### config.mk
export PLATFORM = ihp-sg13g2
export DESIGN_NAME = trigger_edge_filter_mc
export DESIGN_NICKNAME = d
export VERILOG_FILES = /design/src/rtl/trig_filter_pkg.sv /design/src/rtl/trig_chan_filter.sv /design/src/rtl/trigger_edge_filter_mc.sv
export SDC_FILE = /design/constraint.sdc
export NUM_CORES = 1
export LEC_CHECK = 0
export ABC_AREA = 1
export BUFFER_PORTS_ARGS = -buffer_cell sg13g2_buf_2
export CAP_MARGIN = 20
export CORE_AREA = 18 18 101 136
export CTS_CLUSTER_SIZE = 8
export DETAILED_ROUTE_END_ITERATION = 12
export DIE_AREA = 0 0 119 154
export PLACE_DENSITY = 0.77
export SLEW_MARGIN = 25
export SYNTH_ARGS = -nofsm -noshare
export SYNTH_HDL_FRONTEND = slang
export SYNTH_SLANG_ARGS = --single-unit
### constraint.sdc
create_clock -name clk -period 1.44 [get_ports clk]
set_input_delay 0.36 -clock clk [delete_from_list [all_inputs] [get_ports clk]]
set_output_delay 0.36 -clock clk [all_outputs]
set_load 0.005 [all_outputs]
### src/rtl/trig_filter_pkg.sv
// Edge-mode encodings shared by the trigger conditioner and its per-channel filter.
// Helper functions decode which pulse polarities a mode enables.
package trig_filter_pkg;

    typedef enum logic [1:0] {
        EDGE_OFF  = 2'b00,
        EDGE_RISE = 2'b01,
        EDGE_FALL = 2'b10,
        EDGE_BOTH = 2'b11
    } edge_mode_e;

    function automatic logic rise_enabled(input edge_mode_e mode);
        return (mode == EDGE_RISE) || (mode == EDGE_BOTH);
    endfunction

    function automatic logic fall_enabled(input edge_mode_e mode);
        return (mode == EDGE_FALL) || (mode == EDGE_BOTH);
    endfunction

endpackage

### src/rtl/trig_chan_filter.sv
// One trigger channel: synchroniser, glitch filter, edge detect and hold-off gate.
// With TRIG_FILTER_CNT_EN defined, a saturating accepted-pulse counter is added.
module trig_chan_filter
    import trig_filter_pkg::*;
#(
    parameter int SYNC_STAGES = 2,
    parameter int GLITCH_CYC  = 2,
    parameter int HOLDOFF_W   = 8
`ifdef TRIG_FILTER_CNT_EN
    ,
    parameter int CNT_W       = 16
`endif
) (
    input  logic                 clk,
    input  logic                 rst,
    input  logic                 trig_in,
    input  edge_mode_e           edge_mode,
    input  logic [HOLDOFF_W-1:0] holdoff,
    output logic                 pos_pulse,
    output logic                 neg_pulse,
    output logic                 level
`ifdef TRIG_FILTER_CNT_EN
    ,
    input  logic                 cnt_clr,
    output logic [CNT_W-1:0]     evt_cnt
`endif
);

    localparam int GW = $clog2(GLITCH_CYC + 1);
    localparam logic [GW-1:0] GLITCH_LAST = GW'(GLITCH_CYC - 1);

    logic [SYNC_STAGES-1:0] sync_q, sync_d;
    logic [GW-1:0]          glitch_cnt_q, glitch_cnt_d;
    logic                   level_q, level_d;
    logic [HOLDOFF_W-1:0]   hold_cnt_q, hold_cnt_d;
    logic                   pos_pulse_q, pos_pulse_d;
    logic                   neg_pulse_q, neg_pulse_d;
    logic                   synced;
    logic                   accept;
    logic                   gate_open;
    logic                   issue;

    assign synced = sync_q[SYNC_STAGES-1];

    always_comb begin
        sync_d = {sync_q[SYNC_STAGES-2:0], trig_in};
    end

    // A new level is only accepted after GLITCH_CYC consecutive disagreeing samples.
    always_comb begin
        glitch_cnt_d = glitch_cnt_q;
        level_d      = level_q;
        accept       = 1'b0;
        if (synced == level_q) begin
            glitch_cnt_d = '0;
        end else if (glitch_cnt_q == GLITCH_LAST) begin
            accept       = 1'b1;
            level_d      = synced;
            glitch_cnt_d = '0;
        end else begin
            glitch_cnt_d = glitch_cnt_q + 1'b1;
        end
    end

    always_comb begin
        gate_open   = (hold_cnt_q == '0);
        pos_pulse_d = accept & synced & gate_open & rise_enabled(edge_mode);
        neg_pulse_d = accept & ~synced & gate_open & fall_enabled(edge_mode);
        issue       = pos_pulse_d | neg_pulse_d;
        hold_cnt_d  = hold_cnt_q;
        if (issue) begin
            hold_cnt_d = holdoff;
        end else if (!gate_open) begin
            hold_cnt_d = hold_cnt_q - 1'b1;
        end
    end

    always_ff @(posedge clk) begin
        if (rst) begin
            sync_q       <= '0;
            glitch_cnt_q <= '0;
            level_q      <= 1'b0;
            hold_cnt_q   <= '0;
            pos_pulse_q  <= 1'b0;
            neg_pulse_q  <= 1'b0;
        end else begin
            sync_q       <= sync_d;
            glitch_cnt_q <= glitch_cnt_d;
            level_q      <= level_d;
            hold_cnt_q   <= hold_cnt_d;
            pos_pulse_q  <= pos_pulse_d;
            neg_pulse_q  <= neg_pulse_d;
        end
    end

    assign pos_pulse = pos_pulse_q;
    assign neg_pulse = neg_pulse_q;
    assign level     = level_q;

`ifdef TRIG_FILTER_CNT_EN
    logic [CNT_W-1:0] evt_cnt_q, evt_cnt_d;

    // Clear wins over a same-cycle pulse; the count sticks at all-ones.
    always_comb begin
        evt_cnt_d = evt_cnt_q;
        if (cnt_clr) begin
            evt_cnt_d = '0;
        end else if (issue && (evt_cnt_q != '1)) begin
            evt_cnt_d = evt_cnt_q + 1'b1;
        end
    end

    always_ff @(posedge clk) begin
        if (rst) begin
            evt_cnt_q <= '0;
        end else begin
            evt_cnt_q <= evt_cnt_d;
        end
    end

    assign evt_cnt = evt_cnt_q;
`endif

endmodule

### src/rtl/trigger_edge_filter_mc.sv
// Multi-channel trigger conditioner: CH independent trig_chan_filter instances.
// Define TRIG_FILTER_CNT_EN to add cnt_clr/evt_cnt and per-channel saturating event counters.
module trigger_edge_filter_mc
    import trig_filter_pkg::*;
#(
    parameter int CH          = 4,
    parameter int SYNC_STAGES = 2,
    parameter int GLITCH_CYC  = 2,
    parameter int HOLDOFF_W   = 8
`ifdef TRIG_FILTER_CNT_EN
    ,
    parameter int CNT_W       = 16
`endif
) (
    input  logic                 clk,
    input  logic                 rst,
    input  logic [CH-1:0]        trigger,
    input  logic [1:0]           edge_mode,
    input  logic [HOLDOFF_W-1:0] holdoff,
    output logic [CH-1:0]        pos_pulse,
    output logic [CH-1:0]        neg_pulse,
    output logic [CH-1:0]        level
`ifdef TRIG_FILTER_CNT_EN
    ,
    input  logic                 cnt_clr,
    output logic [CH*CNT_W-1:0]  evt_cnt
`endif
);

    edge_mode_e mode;

    assign mode = edge_mode_e'(edge_mode);

    for (genvar i = 0; i < CH; i++) begin : g_chan
        trig_chan_filter #(
            .SYNC_STAGES (SYNC_STAGES),
            .GLITCH_CYC  (GLITCH_CYC),
            .HOLDOFF_W   (HOLDOFF_W)
`ifdef TRIG_FILTER_CNT_EN
            ,
            .CNT_W       (CNT_W)
`endif
        ) u_chan (
            .clk       (clk),
            .rst       (rst),
            .trig_in   (trigger[i]),
            .edge_mode (mode),
            .holdoff   (holdoff),
            .pos_pulse (pos_pulse[i]),
            .neg_pulse (neg_pulse[i]),
            .level     (level[i])
`ifdef TRIG_FILTER_CNT_EN
            ,
            .cnt_clr   (cnt_clr),
            .evt_cnt   (evt_cnt[i*CNT_W +: CNT_W])
`endif
        );
    end

endmodule

### ihp-sg13g2_excerpts/config.mk
# Some lines of ihp-sg13g2/config.mk
# The design's config.mk overrides what is set with ?=.
export DONT_USE_CELLS += \
sg13g2_lgcp_1 \
sg13g2_sighold \
sg13g2_slgcp_1 \
sg13g2_dfrbp_2
export IO_PLACER_V ?= Metal2
export IO_PLACER_H ?= Metal3
export CORE_MARGIN ?= 17.5
export PLACE_DENSITY ?= 0.65
export MIN_ROUTING_LAYER    ?= Metal2
export MAX_ROUTING_LAYER    ?= Metal5
### ihp-sg13g2_excerpts/tech.lef
# Some lines of ihp-sg13g2/lef/sg13g2_tech.lef
LAYER Metal2
  TYPE ROUTING ;
  DIRECTION VERTICAL ;
  PITCH 0.48 ;
  WIDTH 0.20 ;
END Metal2
LAYER Metal3
  TYPE ROUTING ;
  DIRECTION HORIZONTAL ;
  PITCH 0.42 ;
  WIDTH 0.20 ;
END Metal3
LAYER Metal4
  TYPE ROUTING ;
  DIRECTION VERTICAL ;
  PITCH 0.48 ;
  WIDTH 0.20 ;
END Metal4
LAYER Metal5
  TYPE ROUTING ;
  DIRECTION HORIZONTAL ;
  PITCH 0.42 ;
  WIDTH 0.20 ;
END Metal5
# Some lines of ihp-sg13g2/lef/sg13g2_stdcell.lef
SITE CoreSite
  CLASS CORE ;
  SIZE 0.48 BY 3.78 ;
END CoreSite
### ihp-sg13g2_excerpts/setRC.tcl
# Some lines of ihp-sg13g2/setRC.tcl
# Resistance in kohm and capacitance in pF, per um of wire. Final timing uses extracted values instead.
set_layer_rc -layer Metal2 -resistance 2.53519E-03 -capacitance 1.69121E-04
set_layer_rc -layer Metal3 -resistance 1.54329E-03 -capacitance 1.82832E-04
set_layer_rc -layer Metal4 -resistance 6.31424E-04 -capacitance 1.66454E-04
set_layer_rc -layer Metal5 -resistance 6.84051E-04 -capacitance 8.57431E-05
set_wire_rc -signal -resistance 2.07259E-03 -capacitance 1.73072E-04
set_wire_rc -clock -resistance 2.48603E-03 -capacitance 1.44812E-04
### ihp-sg13g2_excerpts/cells.lib
/* An excerpt, not the whole library; the values are those that the flow read. It holds, for a
   selection of cell families, the type with the most total area after synthesis of run 1. It also
   covers part of the worst setup path after layout of run 1. Delay tables are given for some arcs
   of that path, cut to the rows and columns near its slews and loads. Everything else is left out.
   */
/* ihp-sg13g2/lib/sg13g2_stdcell_typ_1p20V_25C.lib */
library (sg13g2_stdcell_typ_1p20V_25C) {
  delay_model : table_lookup;
  capacitive_load_unit (1,pf);
  leakage_power_unit : "1pW";
  time_unit : "1ns";
  voltage_unit : "1V";
  input_threshold_pct_fall : 50;
  input_threshold_pct_rise : 50;
  nom_temperature : 25;
  nom_voltage : 1.2;
  output_threshold_pct_fall : 50;
  output_threshold_pct_rise : 50;
  slew_lower_threshold_pct_fall : 20;
  slew_lower_threshold_pct_rise : 20;
  slew_upper_threshold_pct_fall : 80;
  slew_upper_threshold_pct_rise : 80;
  operating_conditions (sg13g2_stdcell_typ_1p20V_25C) {
    process : 1;
    temperature : 25;
    voltage : 1.2;
  }
  lu_table_template (TIMING_DELAY_7x7ds1) {
    variable_1 : input_net_transition;
    variable_2 : total_output_net_capacitance;
  }
  cell (sg13g2_a21oi_1) {
    area : 9.072;
    cell_leakage_power : 114.477;
    pin (Y) {
      direction : "output";
      function : "!((A1*A2)+B1)";
      timing () {
        related_pin : "A1";
        timing_sense : negative_unate;
        timing_type : combinational;
        cell_rise (TIMING_DELAY_7x7ds1) {
          index_1 ("0.0186, 0.0966, 0.174");
          index_2 ("0.001, 0.0234, 0.039");
          values ( \
            "0.0469102, 0.178703, 0.268736", \
            "0.0726478, 0.211162, 0.301619", \
            "0.0867366, 0.238452, 0.33006" \
          );
        }
      }
    }
    pin (A1) {
      direction : "input";
      capacitance : 0.00301392;
      rise_capacitance : 0.00298592;
      fall_capacitance : 0.00304192;
    }
    pin (A2) {
      direction : "input";
      capacitance : 0.00304949;
      rise_capacitance : 0.00309582;
      fall_capacitance : 0.00300316;
    }
    pin (B1) {
      direction : "input";
      capacitance : 0.00287829;
      rise_capacitance : 0.0029488;
      fall_capacitance : 0.00280779;
    }
  }
  cell (sg13g2_buf_2) {
    area : 9.072;
    pin (X) {
      direction : "output";
      function : "A";
      timing () {
        related_pin : "A";
        timing_sense : positive_unate;
        timing_type : combinational;
        cell_rise (TIMING_DELAY_7x7ds1) {
          index_1 ("0.0186, 0.0966, 0.174");
          index_2 ("0.001, 0.0468");
          values ( \
            "0.0560683, 0.126202", \
            "0.0935084, 0.164723", \
            "0.117733, 0.190429" \
          );
        }
      }
    }
    pin (A) {
      direction : "input";
      capacitance : 0.00261926;
      rise_capacitance : 0.002663;
      fall_capacitance : 0.00257552;
    }
  }
  cell (sg13g2_dfrbpq_1) {
    area : 48.9888;
    cell_leakage_power : 510.516;
    pin (Q) {
      direction : "output";
      function : "IQ";
      timing () {
        related_pin : "CLK";
        timing_sense : non_unate;
        timing_type : rising_edge;
        cell_fall (TIMING_DELAY_7x7ds1) {
          index_1 ("0.0186, 0.0966");
          index_2 ("0.001, 0.0234");
          values ( \
            "0.154285, 0.209118", \
            "0.191894, 0.246853" \
          );
        }
      }
    }
    pin (CLK) {
      direction : "input";
      capacitance : 0.00276968;
      rise_capacitance : 0.00296935;
      fall_capacitance : 0.00253673;
    }
    pin (D) {
      direction : "input";
      capacitance : 0.00141962;
      rise_capacitance : 0.00140953;
      fall_capacitance : 0.00142972;
    }
    pin (RESET_B) {
      direction : "input";
      capacitance : 0.00508666;
      rise_capacitance : 0.00509659;
      fall_capacitance : 0.00507838;
    }
    ff (IQ,IQN) {
      clear : "RESET_B'";
      clocked_on : "CLK";
      next_state : "D";
    }
  }
  cell (sg13g2_inv_1) {
    area : 5.4432;
    cell_leakage_power : 63.0032;
    pin (Y) {
      direction : "output";
      function : "!(A)";
    }
    pin (A) {
      direction : "input";
      capacitance : 0.00286745;
      rise_capacitance : 0.0029192;
      fall_capacitance : 0.00281571;
    }
  }
  cell (sg13g2_nand2_1) {
    area : 7.2576;
    cell_leakage_power : 81.2456;
    pin (Y) {
      direction : "output";
      function : "!(A*B)";
      timing () {
        related_pin : "A";
        timing_sense : negative_unate;
        timing_type : combinational;
        cell_fall (TIMING_DELAY_7x7ds1) {
          index_1 ("0.0186, 0.0966, 0.174");
          index_2 ("0.001, 0.0234");
          values ( \
            "0.0301493, 0.124142", \
            "0.0529312, 0.165599", \
            "0.0657727, 0.201198" \
          );
        }
      }
    }
    pin (A) {
      direction : "input";
      capacitance : 0.00288593;
      rise_capacitance : 0.00292764;
      fall_capacitance : 0.00284422;
    }
    pin (B) {
      direction : "input";
      capacitance : 0.00297812;
      rise_capacitance : 0.00309603;
      fall_capacitance : 0.0028602;
    }
  }
  cell (sg13g2_nor2_2) {
    area : 10.8864;
    pin (Y) {
      direction : "output";
      function : "!(A+B)";
      timing () {
        related_pin : "A";
        timing_sense : negative_unate;
        timing_type : combinational;
        cell_rise (TIMING_DELAY_7x7ds1) {
          index_1 ("0.0186, 0.0966, 0.174");
          index_2 ("0.001, 0.0234, 0.039");
          values ( \
            "0.0393946, 0.106203, 0.15156", \
            "0.0627281, 0.136898, 0.183051", \
            "0.0745904, 0.16073, 0.209575" \
          );
        }
      }
    }
    pin (A) {
      direction : "input";
      capacitance : 0.00580332;
      rise_capacitance : 0.0057576;
      fall_capacitance : 0.00584904;
    }
    pin (B) {
      direction : "input";
      capacitance : 0.00560432;
      rise_capacitance : 0.00575112;
      fall_capacitance : 0.00545751;
    }
  }
  cell (sg13g2_nor3_2) {
    area : 16.3296;
    pin (Y) {
      direction : "output";
      function : "!(A+B+C)";
      timing () {
        related_pin : "C";
        timing_sense : negative_unate;
        timing_type : combinational;
        cell_rise (TIMING_DELAY_7x7ds1) {
          index_1 ("0.0966, 0.174");
          index_2 ("0.001, 0.0468");
          values ( \
            "0.0695274, 0.282839", \
            "0.0837911, 0.313448" \
          );
        }
      }
    }
    pin (A) {
      direction : "input";
      capacitance : 0.00575969;
      rise_capacitance : 0.00569391;
      fall_capacitance : 0.00582547;
    }
    pin (B) {
      direction : "input";
      capacitance : 0.0057518;
      rise_capacitance : 0.00575015;
      fall_capacitance : 0.00575344;
    }
    pin (C) {
      direction : "input";
      capacitance : 0.00557185;
      rise_capacitance : 0.00574315;
      fall_capacitance : 0.00540054;
    }
  }
}
---- Cells and area after synthesis of run 1, for the excerpt's cell types ----
cells by type
  library cell                   count  area of all instances (sq um)
  dfrbpq_1                       60     2939.3
  nand2_1                        76     551.6
  inv_1                          57     310.3
  a21oi_1                        27     244.9
  nor3_2                         3      49.0
  nor2_2                         4      43.5
  types not in the excerpt (15)  139    1311.8
  total                          366    5450.5

---- Cell delays on the worst setup path of the routed design of run 1 ----
With extracted wires. A load is pins plus wire; the timer also models wire resistance, so a delay can differ from the table's value at that load.
start of the path
  path kind ............................... register -> register
  clock arrival at the launching flip-flop .. 0.3201 ns
arc by arc
  library cell  timing arc  edge in and out  wire delay to the input (ns)  input slew (ns)  load (pF)  arc delay (ns)  arrival at the output (ns)
  dfrbpq_1      CLK->Q      rise->fall       0.0000                        0.0308           0.0215     0.2104          0.5304
  nor2_2        A->Y        fall->rise       0.0002                        0.0737           0.0203     0.1177          0.6483
  nand4_1       A->Y        rise->fall       0.0002                        0.1027           0.0087     0.1488          0.7972
  nor3_2        C->Y        fall->rise       0.0001                        0.1346           0.0177     0.1571          0.9545
  nand3_1       C->Y        rise->fall       0.0002                        0.1527           0.0131     0.1748          1.1294
  a21oi_2       B1->Y       fall->rise       0.0001                        0.1342           0.0070     0.0938          1.2233
  buf_2         A->X        rise->rise       0.0000                        0.0719           0.0353     0.1342          1.3575
  nand2_1       A->Y        rise->fall       0.0010                        0.0816           0.0042     0.0641          1.4226
  a21oi_1       A1->Y       fall->rise       0.0000                        0.0462           0.0043     0.0757          1.4983
end of the path
  arrival time ............................ 1.4984 ns
  required time ........................... 1.6348 ns
  path slack .............................. 0.1364 ns

==> key figures, run 1 <==
Status
  – Status: finished, violations left
  – Violated checks: max-fanout violations

Placement
  – Worst Setup Slack post-DPL: 0.102 ns
  – Detailed-placement wirelength estimate: approximately 6500 um
  – Count of input and output buffers: 27
  – RD Place Congestion: 0.462

Critical path
  – CP startpoint kind: flop
  – Critical path fanouts, max: 8
  – Start-to-end type of the worst setup path: flop to flop
  – Crit path required time: about 1.6 ns
  – Category of the worst setup path capture point: flop
  – Crit path arrival time: approximately 1.5 ns

Timing
  – Number of setup violations in the final report: 0
  – Number of max-slew violations in the final report: 0
  – Final-report hold violation count: 0
  – Final Worst Setup Slack: roughly 0.14 ns
  – Highest attainable clock frequency: ~770 MHz
  – Remaining max-slew budget at the tightest pin: about nine tenths
  – Number of max-fanout violations in the final report: 1
  – Transition at the pin with the smallest max-transition slack: ~0.22 ns
  – Setup clock skew after layout: approximately 0.0044 ns
  – Period Utilization, post-route: 90.5%
  – RSZ-0062 raised after global routing: yes
  – Final critical-path required period: about 1.3 ns

Floorplanning
  – Number of placement rows: 30
  – Initial Utilization: 58.2%
  – Die area: ~0.018 mm2
  – I/O Pins: 28
  – Core Area: around 0.0094 mm2
  – Tapcells inserted: 0
  – Chip width: between 100 and 150 um
  – Die outline height: between 150 and 200 um

Clocking
  – Cell at the root of the clock tree: sg13g2_buf_4
  – Number of clock sinks: 60
  – Clock tree from TritonCTS: built
  – Number of buffers inserted during clock tree synthesis: 17
  – Clock insertion delay at the later pin of the skew report: 0.32 ns
  – H-tree depth: 4
  – Clock Tree Buf Depth: 2
  – Clock transition at the register clock pins on the worst setup and hold paths after CTS: around 0.030 ns

Synthesis
  – Netlist area before placement: approximately 0.0055 mm2
  – Synth Register Bits: 60
  – Share of synthesized area occupied by flip-flops and latches: 53.9%
  – Mux cell area share after synthesis: 0%
  – Largest family of logic cells by synthesized area: simple AND/OR/NAND/NOR gates
  – Cell type contributing the most total cell area after synthesis: sg13g2_dfrbpq_1
  – Most used standard cell by instance count after synthesis: sg13g2_nand2_1
  – Compound-gate portion of the synthesized area: under 10%
  – Number of instances in the synthesized netlist: roughly 370
  – Dominant synthesized flop cell: sg13g2_dfrbpq_1
  – Basic-gate share of the synthesized area counting and, or, nand and nor cells: 26.0%
  – Count of cell types in the netlist: 21
  – Fraction of synthesized cell area in xor and xnor cells: 2.93%
  – Top cell types by occurrence after synthesis: 76 x sg13g2_nand2_1, 60 x sg13g2_dfrbpq_1, 57 x sg13g2_inv_1, 27 x sg13g2_a21oi_1, 21 x sg13g2_o21ai_1
  – Yosys synthesis warning count: 1
  – Synth top area cells: sg13g2_dfrbpq_1 54%, sg13g2_nand2_1 10%, sg13g2_inv_1 5.7%
  – Mean Syn Cell Area: roughly 15 um2
  – Post-synth top area share: around 54%

Hold path
  – Hold WC Path Type: primary input to flop

Global route
  – Maximum number of pins on one net before global-route repair: 17
  – Number of antenna violations at the first check in global routing: 0
  – Total overflow reported by the global router: 0
  – Total routing resource utilization after global routing: between 7 and 8%
  – Wire length of the first global-routing pass: ~14,000 um
  – Vias in the first global route: 2,377

Routing
  – Post-DR vias/cell: ~5
  – Post-detailed-route DRC marker count: 0
  – Wirelength per Cell: approximately 19 um
  – Antenna viol nets, final: 0
  – Initial DRT Pass Iterations: 4
  – Violation count after the first detailed-route iteration: 116
  – Detailed Route WL: around 8800 um
  – Total via count in the routed design: around 2,400

Cells and area
  – Net count, final: 488
  – P&R area growth vs syn: 20.5%
  – Antenna diode instance count: 0
  – Fraction of final layout cells sized beyond drive strength 1: a little over an eighth
  – Filler Cells Inserted: roughly 470

Pwr
  – Peak supply drop: approximately 8.6 mV
  – Pleak: 0.203 uW
  – Overall power of the completed layout: 5600 uW
  – Ratio of total power to cell area: roughly 850 mW/mm2

Run
  – Max Cap Viol: 0
==> power by group <==
part | switching, uW | internal [uW] | total, uW
Clock | 451 | 842 | 1290
Sequential | 140 | 2740 | 2880
Combinational | 803 | 624 | 1430
==> area by class of cell <==
| cell class | instances | area (um2) | area share, % |
|---|---|---|---|
| Clock inverter | 4 | 21.8 | 0.332 |
| Timing Repair Buffer | 45 | 397 | 6.05 |
| Clock buffer | 17 | 392 | 5.97 |
| Tie cell | 60 | 435 | 6.63 |
| Sequential cell | 60 | 2940 | 44.8 |
| Inverter | 57 | 310 | 4.73 |
| Multi-Input combinational cell | 231 | 2070 | 31.5 |
==> cell usage in the layout, fill, tap and decap left out, drive strengths merged <==
| cell | count |
|---|---|
| nand2 | 78 |
| buf | 62 |
| inv | 61 |
| dfrbpq | 60 |
| tiehi | 60 |
| a21oi | 31 |
| nor2 | 23 |
| o21ai | 21 |
| nor3 | 20 |
| nor2b | 16 |
| xnor2 | 11 |
| nand3 | 10 |
| nand2b | 10 |
| and2 | 5 |
| nand4 | 4 |
| nor4 | 2 |
==> cell families (layout without fill, tap and decap cells) <==
logic type	count (synthesis)	in the layout
XOR/XNOR	11	11
buffers and inverters	74	123
flip-flops	60	60
AND/OR/NAND/NOR	168	168
AO/OA/AOI/OAI	52	52
other	1	60
==> final timing paths <==
kind	startpoint	end	slack [ns]	depth (start not counted)
max	g_chan[0].u_chan.hold_cnt_q[0]	g_chan[0].u_chan.hold_cnt_q[2]	0.14	8
min	trigger[1]	g_chan[1].u_chan.sync_q[0]	0.19	2
max reg2reg	g_chan[0].u_chan.hold_cnt_q[0]	g_chan[0].u_chan.hold_cnt_q[2]	0.14	8
min reg2reg	g_chan[0].u_chan.sync_q[0]	g_chan[0].u_chan.sync_q[1]	0.26	1
==> worst max-delay path, stage by stage, from the launching register on <==
cell and delay [ns]:
sg13g2_dfrbpq_1 0.21, sg13g2_nor2_2 0.12, sg13g2_nand4_1 0.15, sg13g2_nor3_2 0.16
sg13g2_nand3_1 0.17, sg13g2_a21oi_2 0.09, sg13g2_buf_2 0.13, sg13g2_nand2_1 0.06
sg13g2_a21oi_1 0.08
==> metal layers <==
| layer | track usage [%] | vias to the layer above | wire length [um] | part of all wire [%] |
|---|---|---|---|---|
| Metal1 | - | 1343 | - | - |
| Metal2 | 19.5 | 1033 | 5230 | 60 |
| Metal3 | 10.2 | 32 | 3330 | 38 |
| Metal4 | 0 | 0 | 212 | 2.4 |
| Metal5 | 0 | - | 0 | 0 |
==> state kept, by name (all words and copies together), names as in the netlist <==
register / cells
g_chan.u_chan.sync_q: 8
g_chan.u_chan.neg_pulse: 4
g_chan.u_chan.level: 4
g_chan.u_chan.glitch_cnt_q: 8
g_chan.u_chan.hold_cnt_q: 32
g_chan.u_chan.pos_pulse: 4
==> metrics by stage <==
step | instance area (um2) | setup TNS (ns) | cells | hold WS [ns] | util (%)
after CTS | 6520 | 0 | 470 | 0.175 | 69.6
after detailed placement | 6100 | 0 | 449 | 0.249 | 65.2
after floorplan | 5880 | 0 | 425 | 0.244 | -
final | 6570 | 0 | 474 | 0.187 | 70.1
after global routing | 6570 | -0.0155 | 474 | 0.148 | 70.1
after global placement | 6100 | 0 | 449 | 0.249 | 65.2
==> what timing repair did <==
item,in CTS,in global routing
setup buffers,0,4
gates resized for setup,0,2
endpoints found under the setup margin,0,20
hold buffers,0,0
hold endpoints to repair,0,0
Power figures use the tool's default switching activity.
==> run 2: changes to the inputs <==
Settings changed: BUFFER_PORTS_ARGS -buffer_cell sg13g2_buf_2 to not set, DONT_BUFFER_PORTS set to 1, PLACE_DENSITY 0.77 to 0.74.
==> run 2 against run 1 <==
  * Global-route usage about the same
  * Largest power group unchanged
  * Via count down 4.0%
  * The run still ends with max-fanout violations unresolved
  * First-iteration DRC count up 0.86%
  * Combinational power down 5%
==> key figures, run 2 (synthesized netlist as in run 1, its figures left out) <==
Status
  – Status: finished, violations left
  – Violated checks: max-fanout violations

Critical path
  – Crit path required time: about 1.7 ns
  – Category of the worst setup path capture point: flop
  – Setup slack on the worst flop-to-flop path: between 0.1 and 0.15 ns
  – Critical path fanouts, max: 8
  – Start-to-end type of the worst setup path: flop to flop
  – Crit path arrival time: 1.50 ns
  – CP startpoint kind: flop

Clocking
  – Clock transition at the register clock pins on the worst setup and hold paths after CTS: approximately 0.03 ns
  – Clock tree from TritonCTS: built
  – Number of buffers inserted during clock tree synthesis: 17
  – Clock Tree Buf Depth: 2
  – Clock insertion delay at the later pin of the skew report: 0.33 ns
  – Number of clock sinks: 60
  – Post-cts repair resize count: 0
  – Cell at the root of the clock tree: sg13g2_buf_4
  – H-tree depth: 4

Pwr
  – Ratio of total power to cell area: 884 mW/mm2
  – Pleak: 0.221 uW
  – Peak supply drop: ~9.1 mV

Floorplanning
  – Number of placement rows: 30
  – Die area: 0.0183 mm2
  – Core Area: between 0.009 and 0.01 mm2
  – Die outline height: 154 um
  – Initial Utilization: 58.2%
  – Chip width: 119 um
  – Tapcells inserted: 0
  – I/O Pins: 28

Routing
  – Post-detailed-route DRC marker count: 0
  – Sum of Metal4 wire segment lengths after detailed routing: around 140 um
  – Detailed Route WL: around 8500 um
  – Wirelength per Cell: ~19 um
  – Routed length on Metal3: roughly 3300 um
  – Violation count after the first detailed-route iteration: about 120
  – Antenna viol nets, final: 0
  – Total via count in the routed design: around 2,300
  – Wire length the detailed router placed on Metal2: 5090 um
  – Initial DRT Pass Iterations: 4
  – Post-DR vias/cell: ~5.3

Cells and area
  – Most frequent standard cell in the layout excluding fill and tap cells: sg13g2_nand2_1
  – Filler Cells Inserted: 476
  – Area of the multi-input gates: about 0.0021 mm2
  – Max reg flops: 32
  – Final Instance Area: 0.00627 mm2
  – Register with the most flip-flops: g_chan.u_chan.hold_cnt_q
  – Net count, final: around 450
  – Commonest cells after routing, fill and taps aside: 76 x sg13g2_nand2_1, 61 x sg13g2_inv_1, 60 x sg13g2_dfrbpq_1, 60 x sg13g2_tiehi, 27 x sg13g2_a21oi_1
  – Antenna diode instance count: 0
  – Sequential cell area: between 0.002 and 0.003 mm2
  – P&R area growth vs syn: 14.9%
  – Largest registers ranked by flip-flop count: g_chan.u_chan.hold_cnt_q: 32 flops, g_chan.u_chan.glitch_cnt_q: 8 flops, g_chan.u_chan.sync_q: 8 flops
  – Fraction of final layout cells sized beyond drive strength 1: 7.95%

Timing
  – Setup clock skew after layout: between 0.003 and 0.004 ns
  – Remaining max-slew budget at the tightest pin: between 90% and 100%
  – Number of max-fanout violations in the final report: 1
  – Highest attainable clock frequency: a little under 800 MHz
  – Final critical-path required period: 1.29 ns
  – Final hold slack: approximately 0.086 ns
  – Transition at the pin with the smallest max-transition slack: approximately 0.24 ns
  – Final-report hold violation count: 0
  – Period Utilization, post-route: 89.7%
  – Number of setup violations in the final report: 0
  – Number of max-slew violations in the final report: 0

Global route
  – Number of antenna violations at the first check in global routing: 0
  – Wire length of the first global-routing pass: ~14,000 um
  – Vias in the first global route: around 2,300
  – Total overflow reported by the global router: 0
  – Maximum number of pins on one net before global-route repair: 39
  – Total routing resource utilization after global routing: around 7.2%

Placement
  – RD Place Congestion: 0.463
  – Count of input and output buffers: 0
  – Detailed-placement wirelength estimate: just over 6000 um
  – Standard cell area after detailed placement: 0.00583 mm2

Hold path
  – Hold WC Path Type: primary input to flop

Run
  – Max Cap Viol: 0
## run 2: cell count changes in the layout (fill, tap and decap cells not counted)
cell and change:
sg13g2_buf_2 -30, sg13g2_buf_1 -4
## run 2: area by class of cell
| class | instances | share of cell area, % |
|---|---|---|
| inverters | 57 | 4.95 |
| multi-input cells | 231 | 33.0 |
| tie cells | 60 | 6.95 |
| flip-flops and latches | 60 | 46.9 |
| clock inverters | 4 | 0.348 |
| clock buffers | 17 | 6.26 |
| repair buffers | 11 | 1.53 |
## run 2: power by group
group	switching [uW]	internal, uW	total [uW]
Sequential	136	2740	2880
Clock	454	843	1300
Combinational	760	602	1360
## run 2: metrics by stage
| stage | power, uW | utilization [%] | std cells | setup TNS (ns) | setup slack (ns) |
|---|---|---|---|---|---|
| 6_report | 5540 | 66.9 | 440 | 0 | 0.149 |
| 5_1_grt | 5870 | 66.9 | 440 | -0.0000930 | -0.0000930 |
| 3_3_place_gp | 4210 | 62.2 | 418 | 0 | 0.158 |
| 4_1_cts | 5560 | 66.7 | 439 | 0 | 0.111 |
| 2_1_floorplan | 3950 | - | 425 | 0 | 0.245 |
| 3_5_place_dp | 4240 | 62.2 | 418 | 0 | 0.139 |
## run 2: timing repair
item	in CTS	in global routing
setup endpoints to repair	0	4
setup buffers	0	1
hold buffers	0	0
## run 2: worst max-delay path, stage by stage (launching register included)
cell and delay [ns]:
sg13g2_dfrbpq_1 0.20, sg13g2_nor2_2 0.11, sg13g2_nand4_1 0.15, sg13g2_nor3_2 0.11
sg13g2_nand3_1 0.16, sg13g2_a21oi_2 0.10, sg13g2_buf_1 0.17, sg13g2_nand2_1 0.09
sg13g2_a21oi_1 0.08
## run 2: metal layers
layer	share of wire (%)	track usage, %	up-vias
Metal1	-	-	1273
Metal2	60	19.5	1000
Metal3	38	10.3	39
Metal4	1.6	0	0
Metal5	0	0	-
## run 2: final timing paths
kind / from / endpoint / cells after the start
max: g_chan[0].u_chan.hold_cnt_q[0] / g_chan[0].u_chan.hold_cnt_q[1] / 8
max reg2reg: g_chan[0].u_chan.hold_cnt_q[0] / g_chan[0].u_chan.hold_cnt_q[1] / 8
min reg2reg: g_chan[0].u_chan.sync_q[0] / g_chan[0].u_chan.sync_q[1] / 1
min: rst / g_chan[1].u_chan.hold_cnt_q[4] / 1
